$ cat config.mk
export PLATFORM = ihp-sg13g2
export DESIGN_NAME = window_buffer_3x3
export DESIGN_NICKNAME = d
export VERILOG_FILES = /design/src/rtl/window_buffer_3x3.sv
export SDC_FILE = /design/constraint.sdc
export NUM_CORES = 1
export LEC_CHECK = 0
export BUFFER_PORTS_ARGS = -buffer_cell sg13g2_buf_2
export CORE_MARGIN = 24
export CORE_UTILIZATION = 60
export CTS_CLUSTER_DIAMETER = 100
export DETAILED_ROUTE_END_ITERATION = 16
export PLACE_DENSITY_LB_ADDON = 0.15
export SYNTH_ARGS = -nofsm -noshare
export SYNTH_HDL_FRONTEND = slang
export SYNTH_SLANG_ARGS = --single-unit
$ cat constraint.sdc
create_clock -name clk -period 1.4 [get_ports clk]
set_input_delay 0.21 -clock clk [delete_from_list [all_inputs] [get_ports clk]]
set_output_delay 0.21 -clock clk [all_outputs]
set_load 0.03 [all_outputs]
$ cat src/rtl/window_buffer_3x3.sv
// 3x3 sliding window over a raster-order pixel stream.
// Two line buffers hold the previous rows; a 3x3 register window shifts one
// column per accepted pixel and is exposed on rd_data with zero read latency.
module window_buffer_3x3 #(
    parameter int ELEMENT_WIDTH = 32,
    parameter int IMG_WIDTH     = 16,
    parameter int IMG_HEIGHT    = 16
) (
    input  logic                       clk,
    input  logic                       rst,
    input  logic                       in_valid,
    input  logic                       in_sof,
    input  logic [ELEMENT_WIDTH-1:0]   in_data,
    input  logic [8:0]                 rd_en,
    output logic [9*ELEMENT_WIDTH-1:0] rd_data,
    output logic                       win_valid,
    output logic                       frame_done,
    output logic                       rd_err
);

    localparam int COL_W = (IMG_WIDTH > 1) ? $clog2(IMG_WIDTH) : 1;
    localparam int ROW_W = (IMG_HEIGHT > 1) ? $clog2(IMG_HEIGHT) : 1;
    localparam logic [COL_W-1:0] LAST_COL = COL_W'(IMG_WIDTH - 1);
    localparam logic [ROW_W-1:0] LAST_ROW = ROW_W'(IMG_HEIGHT - 1);

    logic [COL_W-1:0]         col;
    logic [COL_W-1:0]         cur_col;
    logic [ROW_W-1:0]         row;
    logic [ROW_W-1:0]         cur_row;
    logic [ELEMENT_WIDTH-1:0] lb0 [IMG_WIDTH];
    logic [ELEMENT_WIDTH-1:0] lb1 [IMG_WIDTH];
    logic [ELEMENT_WIDTH-1:0] lb0_rd;
    logic [ELEMENT_WIDTH-1:0] lb1_rd;
    logic [ELEMENT_WIDTH-1:0] w [3][3];

    // Position of the incoming pixel; start-of-frame forces it to (0,0).
    always_comb begin
        cur_col = col;
        cur_row = row;
        if (in_sof) begin
            cur_col = '0;
            cur_row = '0;
        end
    end

    assign lb0_rd = lb0[cur_col];
    assign lb1_rd = lb1[cur_col];

    // Raster position counters plus the window-valid and frame-done flags.
    always_ff @(posedge clk) begin
        if (rst) begin
            col        <= '0;
            row        <= '0;
            win_valid  <= 1'b0;
            frame_done <= 1'b0;
        end else if (in_valid) begin
            win_valid  <= (cur_row >= ROW_W'(2)) && (cur_col >= COL_W'(2));
            frame_done <= (cur_row == LAST_ROW) && (cur_col == LAST_COL);
            if (cur_col == LAST_COL) begin
                col <= '0;
                row <= (cur_row == LAST_ROW) ? '0 : cur_row + 1'b1;
            end else begin
                col <= cur_col + 1'b1;
                row <= cur_row;
            end
        end else begin
            frame_done <= 1'b0;
        end
    end

    // Shift the window left by one column and load the new right-hand column.
    always_ff @(posedge clk) begin
        if (rst) begin
            for (int i = 0; i < 3; i++) begin
                for (int j = 0; j < 3; j++) begin
                    w[i][j] <= '0;
                end
            end
        end else if (in_valid) begin
            for (int i = 0; i < 3; i++) begin
                w[i][0] <= w[i][1];
                w[i][1] <= w[i][2];
            end
            w[0][2] <= lb1_rd;
            w[1][2] <= lb0_rd;
            w[2][2] <= in_data;
        end
    end

    // Line buffers are left unreset; rows 0-1 of each frame never raise
    // win_valid, so stale contents can never reach a valid window.
    always_ff @(posedge clk) begin
        if (in_valid && !rst) begin
            lb1[cur_col] <= lb0_rd;
            lb0[cur_col] <= in_data;
        end
    end

    // Sticky flag for a consumer reading taps while no valid window exists.
    always_ff @(posedge clk) begin
        if (rst) begin
            rd_err <= 1'b0;
        end else if ((rd_en != 9'd0) && !win_valid) begin
            rd_err <= 1'b1;
        end
    end

    for (genvar gi = 0; gi < 3; gi++) begin : g_row
        for (genvar gj = 0; gj < 3; gj++) begin : g_col
            assign rd_data[(3*gi+gj)*ELEMENT_WIDTH +: ELEMENT_WIDTH] = w[gi][gj];
        end
    end

endmodule

## Yosys cells after proc, flatten, opt, wreduce, memory -nomap -nowiden

Memories as Yosys holds them, arrays and structs flattened.
Index checks and enable logic that the tools add are counted.

- Register bits after elaboration: 11
- Memory bits (writable): 1312
- Input bits: 45
- Output and inout port bits: 291
- Logic and storage cells: 53
- Memories: 3

- Add/subtract/negate cells: 2
- $lt $le $gt $ge: 2
- Eq/ne operators: 2
- Muxes and demuxes: 21
- Bitwise gates (word level): 10
- Reduce and logical (&&, ||, !) cells: 8

Memories:

| name | words | width | read ports | clocked after memory_dff | write ports | line | RTL |
|---|---|---|---|---|---|---|---|
| lb0 | 16 | 32 | 1 | 0 | 1 | 30 | `logic [ELEMENT_WIDTH-1:0] lb0 [IMG_WIDTH];` |
| lb1 | 16 | 32 | 1 | 0 | 1 | 31 | `logic [ELEMENT_WIDTH-1:0] lb1 [IMG_WIDTH];` |
| w | 3 | 96 | 3 | 0 | 3 | 34 | `logic [ELEMENT_WIDTH-1:0] w [3][3];` |

Operators by type and width:

| operator | number |
|---|---|
| two-way mux 32 bit | 9 |
| two-way mux 4 bit | 5 |
| OR 1 bit | 9 |
| nonzero test 9 bit | 1 |
| adder 4 x 1 -> 4 bit (second input constant) | 2 |
| equality test 4 bit (second input constant) | 2 |
| >= comparator 4 x 2 -> 1 bit (second input constant) | 2 |
| two-way mux 1 bit | 7 |
| logical AND 1 bit | 4 |
| zero test 1 bit | 2 |
| OR reduction 2 bit | 1 |
| NOT 1 bit | 1 |

## Longest topological paths before layout

Gate-level depths: netlist (run 1).

- Depth in word-level cells: 4
- Gate-level depth with buffers: 11
- Depth with buffers taken out: 5

## Worst setup path before layout (run 1)

No wires, ideal clock.

- Path type: register to register
- Start point: register col[3]
- End point: memory w[0][13] (netlist bit)
- Setup time: 121 ps
- Arrival: 1119 ps
- Required time: 1279 ps
- Setup slack: 159 ps
- Cell stages (with the launch flop): 9
- Path buffers: 4
- Clock period less this slack: 1241 ps
- Cells stage by stage: dfrbpq_1 -> buf_8 -> buf_4 -> buf_4 -> buf_4 -> mux2_1 -> a221oi_1 -> a21oi_1 -> or3_1

RTL lines:

| element | line | RTL |
|---|---|---|
| start, declared | 26 | `logic [COL_W-1:0] col;` |
| start signal, assigned | 63 | `col <= cur_col + 1'b1;` |
| end, declared | 34 |  |

==> out/results.ini, run 1 <==
[place]
pre_cts_ws_ns=-0.636
post-dp-hpwl_mm=232
place.gp.congestion=0.594
io_buffers=335

[critical_path]
worstReg2RegStart=col[1]$_SDFFE_PP0P_
path_class=flop to flop
reg2reg_slack_ns=-0.26
reg2reg_to=w[0][99]$_SDFFCE_PN0P_
worst_ep_arrival_time_ns=1.96
worstPathRequired_ns=1.70
critPathLaunch=col[1]$_SDFFE_PP0P_
endpoint_kind=flop
reg2reg_depth=12
critPathLaunchType=flop
path_max_fanout=8

[routing]
drt-initial-drc-count=4082
vias_per_cell=6.27
antenna_left=0
route.detailed.drc=0
dr.pass1.iters=5
drt_wl_total_mm=306
num_vias=52700
wl_per_cell_um=36.3

[logic_synthesis]
yosysSeqAreaShare_pct=56.8
synth-xor-area-share_pct=0
synthFlopType=dfrbpq_1
ys_ff_latch=1323
yosys.area_share.simple_pct=13.8
synth_comb_area_leader=simple AND/OR/NAND/NOR gates
synthMuxAreaShare_pct=10.4
synth.distinct_cells=36
synth_compound_area_share_pct=11.7
postSynthAreaPerCell_um2=19.6
synth_warnings=2
syn-cell-area_um2=114000
synthCells=5809

[clock_tree]
cts.sinks=1323
cts-root-buf=buf_16
clk_pin_slew_worst_paths_ns=0.03
clk_path_buf_depth=4
htree_levels=5
cts_tree=built
cts_made_buffers=215
clk_latency_ns=0.43

[status]
status=finished, violations left
violations=max-fanout violations, negative setup slack

[grt]
antenna_found_initial=1
grt_usage_pct=16.3
grt_pass1_wl_mm=436
grt_pass1_vias=52300
grt_max_degree=17
globalRouteOverflowTotal=0

[layout]
drive_gt1_share_pct=17.8
area_growth_pct=32.0
nets=8447
register_area_um2=64800
multiInputGateArea_um2=41500
layout_commonest_cell=tiehi
layout_common_cells=tiehi (1323), dfrbpq_1 (1320), mux2_1 (653)
nFillCells=6632
diodes=0

[floorplanning]
die-area_um2=234000
die_h_um=484
row_count=114
io_pins=336
dieWidth_um=484
core_um2=188000
start_util_pct=60.8
tapCellCount=0

[sta]
fanout_violations=1
fin_ws_ns=-0.258
finClkSkew_ns=0.0177
worst_pin_slew_ns=0.402
holdWs_ns=0.0919
min_period_over_period_pct=118
finalCriticalPeriod_ns=1.66
hold_viol_final=0
rsz0062_at_grt=true
finalSetupViolations=965
fmax_mhz=603
slew_viol_final=0
timing.slew.headroom_pct=84.0

[min_path]
holdPathStages=3
min_path_type=primary input to flop
holdPathEnd=w[0][208]$_SDFFCE_PN0P_
hold_start=in_data[16]

[pwr]
power_density_nw_per_um2=638
power.leakage_nw=3730
ir_drop_uv=23400

[flow_run]
maxCapViolations=0

==> power by group <==
part           total (mW)  switching (mW)  internal (mW)
clock                34.9            11.8           23.1
sequential           54.3           0.928           53.4
combinational        6.94            3.99           2.95
total                96.1            16.7           79.4
==> state kept, by name, indices dropped and copies added, names as in the netlist <==
signal	cells
lb0	512
row	4
rd_err	1
col	4
frame_done	1
lb1	512
w	288
win_valid	1
==> per-layer routing <==
metal	global-route usage [%]	routed length (um)	part of all wire [%]	up-vias
Metal1	-	-	-	25300
Metal2	37.7	144000	47	24900
Metal3	27.0	139000	46	2413
Metal4	1.37	21000	6.9	98
Metal5	0.244	1700	0.56	-
==> logic make-up after synthesis <==
kind of cell    Yosys count
compound gates         1350
mux                     653
other cells               1
buf+inv                 725
simple gates           1757
flops                  1323
==> final cells by class <==
class	instances	share of cell area [%]
Clock buffer	222	6.68
Multi-Input combinational cell	3760	27.6
Sequential cell	1323	43.0
Timing Repair Buffer	1708	16.1
Tie cell	1323	6.37
Inverter	71	0.264
==> worst max-delay path: stages (launching register included) <==
cell and delay (ns):
dfrbpq_2 0.19, buf_8 0.09, buf_16 0.08, and2_2 0.12, buf_8 0.09, buf_16 0.08, buf_16 0.07, nand3_1 0.05
nand3_1 0.22, a22oi_1 0.24, buf_8 0.16, buf_8 0.09, a21oi_2 0.05
==> through the flow <==
stage	total power, mW	instances	cell area (um^2)	util (%)	setup TNS (ns)
detailed placement	60.8	8055	136000	72.4	-250.66
CTS	95.5	8368	149000	79.5	-54.75
global placement	60.6	8051	136000	72.4	-199.68
finish	96.1	8407	151000	80.2	-76.90
global route	97.9	8407	151000	80.2	-150.55
floorplan	57.8	7131	124000	-	0
==> timing repair <==
item / CTS / global route
endpoints found under the setup margin: 1067 / 1070
pin swaps: 118 / 74
endpoints found under the hold margin: 45 / 0
gates resized for setup: 279 / 132
setup buffers: 69 / 40
hold buffers: 23 / 0
==> cell usage after synthesis (3+ instances only) <==
| library cell | count | share of area [%] |
|---|---|---|
| a21o_1 | 112 | 1.2 |
| a21oi_1 | 706 | 5.6 |
| a221oi_1 | 68 | 0.86 |
| a22oi_1 | 181 | 1.7 |
| and2_1 | 5 | 0.040 |
| and3_1 | 7 | 0.078 |
| and4_1 | 60 | 0.76 |
| buf_1 | 172 | 1.1 |
| buf_2 | 210 | 1.7 |
| buf_4 | 182 | 2.3 |
| buf_8 | 88 | 1.8 |
| dfrbpq_1 | 1323 | 57 |
| inv_1 | 67 | 0.32 |
| inv_2 | 3 | 0.019 |
| mux2_1 | 653 | 10 |
| nand2_1 | 539 | 3.4 |
| nand2_2 | 17 | 0.16 |
| nand2b_1 | 71 | 0.56 |
| nand3_1 | 252 | 2.0 |
| nand3b_1 | 299 | 3.3 |
| nand4_1 | 10 | 0.095 |
| nor2_1 | 431 | 2.7 |
| nor2b_1 | 10 | 0.079 |
| nor3_1 | 17 | 0.14 |
| nor3_2 | 3 | 0.043 |
| o21ai_1 | 283 | 2.2 |
| or2_1 | 20 | 0.16 |
| or3_1 | 8 | 0.089 |
==> how the worst max path moves through the flow <==
stage                             endpoint
floorplan           w[0][13]$_SDFFCE_PN0P_
global placement       lb1[1][3]$_DFFE_PP_
detailed placement    lb1[3][29]$_DFFE_PP_
CTS                   lb1[13][3]$_DFFE_PP_
global route           lb1[2][3]$_DFFE_PP_
finish              w[0][99]$_SDFFCE_PN0P_
No activity file was read; power rests on OpenSTA's default activity.
==> run 2, diff against run 1 <==
--- a/config.mk
+++ b/config.mk
@@ -6,4 +6,5 @@
 export NUM_CORES = 1
 export LEC_CHECK = 0
+export ABC_AREA = 1
 export BUFFER_PORTS_ARGS = -buffer_cell sg13g2_buf_2
 export CORE_MARGIN = 24
==> constraint.sdc (replaced) <==
create_clock -name clk -period 1.8 [get_ports clk]
set_input_delay 0.09 -clock clk [delete_from_list [all_inputs] [get_ports clk]]
set_output_delay 0.09 -clock clk [all_outputs]
set_load 0.03 [all_outputs]
==> out/results.ini, run 2 <==
[logic_synthesis]
syn-cell-area_um2=115000
synthCells=7591
synthFlopType=dfrbpq_1
postSynthAreaPerCell_um2=15.2
netlist.area_leader.share_pct=56.3
synth.distinct_cells=21
yosysSeqAreaShare_pct=56.3
ys_ff_latch=1323
yosysTopAreaCell=dfrbpq_1
post-synth-top-count-cell=nand2_1
synth_area_leaders=dfrbpq_1 (56%), nand2_1 (22%), nor2_1 (5.6%)
synth.top_cells.by_count=nand2_1 (3409), dfrbpq_1 (1323), nor2_1 (888), o21ai_1 (458), nand3_1 (393)
synth_warnings=2

[status]
violations=max-fanout violations
status=finished, violations left

[pwr]
total_power_mw=74.7
power.leakage_nw=3870
ir_drop_uv=28300
power_density_nw_per_um2=523

[sta]
fmax_mhz=578
hold_viol_final=0
finClkSkew_ns=0.0140
finalSetupViolations=0
slew_viol_final=0
fanout_violations=1
finalCriticalPeriod_ns=1.73
rsz0062_at_grt=true
holdWs_ns=0.0800
timing.slew.headroom_pct=83.0
min_period_over_period_pct=96.1
worst_pin_slew_ns=0.426

[grt]
grt_pass1_vias=55600
grt_usage_pct=16.2
globalRouteOverflowTotal=0
antenna_found_initial=2
grt_max_degree=17
grt_pass1_wl_mm=439

[routing]
antenna_left=0
drt-initial-drc-count=4235
route.detailed.drc=0
drt_wl_total_mm=302
dr.pass1.iters=5
num_vias=57600
vias_per_cell=5.76
wl_per_cell_um=30.2

[place]
io_buffers=335
post-dp-hpwl_mm=230
place.gp.congestion=0.566

[critical_path]
critPathLaunch=in_sof
reg2reg_to=lb1[10][7]$_DFFE_PP_
path_max_fanout=8
worst_ep_arrival_time_ns=2.03
reg2reg_slack_ns=0.10
reg2reg_depth=16
worstPathRequired_ns=2.10
path_class=primary input to flop
endpoint_kind=flop
worstReg2RegStart=col[0]$_SDFFE_PP0P_
critPathLaunchType=primary input

[min_path]
min_path_type=primary input to flop
holdPathStages=3
hold_start=in_data[24]
holdPathEnd=lb0[9][24]$_DFFE_PP_

[clock_tree]
cts_tree=built
htree_levels=5
clk_latency_ns=0.43
cts.sinks=1323
cts_made_buffers=215
clk_path_buf_depth=4
clk_pin_slew_worst_paths_ns=0.02
cts-root-buf=buf_16

[layout]
layout_common_cells=nand2_1 (3390), tiehi (1323), dfrbpq_1 (1321)
drive_gt1_share_pct=11.3
layout_commonest_cell=nand2_1
nets=10000
top_regs=lb0 (512), lb1 (512), w (288)
area_growth_pct=24.2
diodes=0

[floorplanning]
row_count=115
io_pins=336
start_util_pct=60.4
tapCellCount=0
dieWidth_um=486
die_h_um=486
die-area_um2=236000
core_um2=190000

[flow_run]
maxCapViolations=0

run 2: changes by cell type in the layout (fill, tap and decap cells not counted), sizes merged, moves of 274 or more:
| cell | change |
|---|---|
| nand3b | -299 |
| mux2 | -653 |
| nand2 | +2859 |
| buf | -274 |
| a21oi | -415 |
| nor2 | +462 |
run 2: cell type report:
| class | instances | area, um^2 |
|---|---|---|
| Timing Repair Buffer | 1439 | 15100 |
| Clock buffer | 221 | 10000 |
| Clock inverter | 2 | 16.3 |
| Sequential cell | 1323 | 64800 |
| Fill cell | 8418 | 47400 |
| Tie cell | 1323 | 9600 |
| Multi-Input combinational cell | 5518 | 42400 |
| Inverter | 165 | 960 |
run 2: worst max-delay path by stage:
stage,endpoint,slack [ns],depth (start not counted)
3_5_place_dp,lb1[8][5]$_DFFE_PP_,-0.28,10
5_1_grt,lb1[10][17]$_DFFE_PP_,-0.02,16
3_3_place_gp,lb1[8][5]$_DFFE_PP_,-0.27,10
2_1_floorplan,lb1[0][25]$_DFFE_PP_,0.45,18
6_report,lb1[9][12]$_DFFE_PP_,0.07,12
4_1_cts,lb1[10][27]$_DFFE_PP_,0.005,16
run 2: cells by family (layout without fill, tap and decap cells):
kind of cell | count (synthesis) | after routing | share of synthesized area, %
simple gates | 4769 | 4769 | 30.9
flops | 1323 | 1323 | 56.3
compound gates | 749 | 749 | 5.91
other cells | 1 | 1323 | 0.00631
buf+inv | 749 | 1827 | 6.89
run 2: timing repair:
item | CTS | global route
pin swaps | 0 | 5
setup endpoints to repair | 176 | 438
hold buffers | 27 | 0
resized for setup | 12 | 80
endpoints found under the hold margin | 72 | 0
setup buffers | 0 | 3
run 2: worst max-delay path, stage by stage:
cell and delay, ns:
dlygate4sd3_1 0.40, buf_2 0.17, inv_8 0.05, nand2_1 0.07, nor2_2 0.13, buf_1 0.16, nand2_2 0.13, nor2_1 0.18
buf_2 0.21, buf_1 0.27, nand2_1 0.12, nand2_1 0.04
run 2: power by group:
part	total, mW	switching [mW]	internal, mW
clock	27.0	9.16	17.9
sequential	42.4	0.649	41.7
combinational	5.33	3.45	1.88
run 2: per-layer routing:
metal	wire length [um]	global-route usage, %
Metal5	380	0.00429
Metal4	24900	1.60
Metal3	132000	25.6
Metal2	144000	38.8
run 2: per-stage QoR:
step                worst slack [ns]  TNS [ns]  area [um^2]  instances  utilization, %
floorplan                      0.448         0       125000       8913               -
detailed placement            -0.278    -25.82       132000       9738            69.4
global placement              -0.273    -22.66       132000       9734            69.4
global route                 -0.0207   -0.0616       143000       9991            75.1
CTS                          0.00514         0       143000       9988            74.9
finish                        0.0708         0       143000       9991            75.1
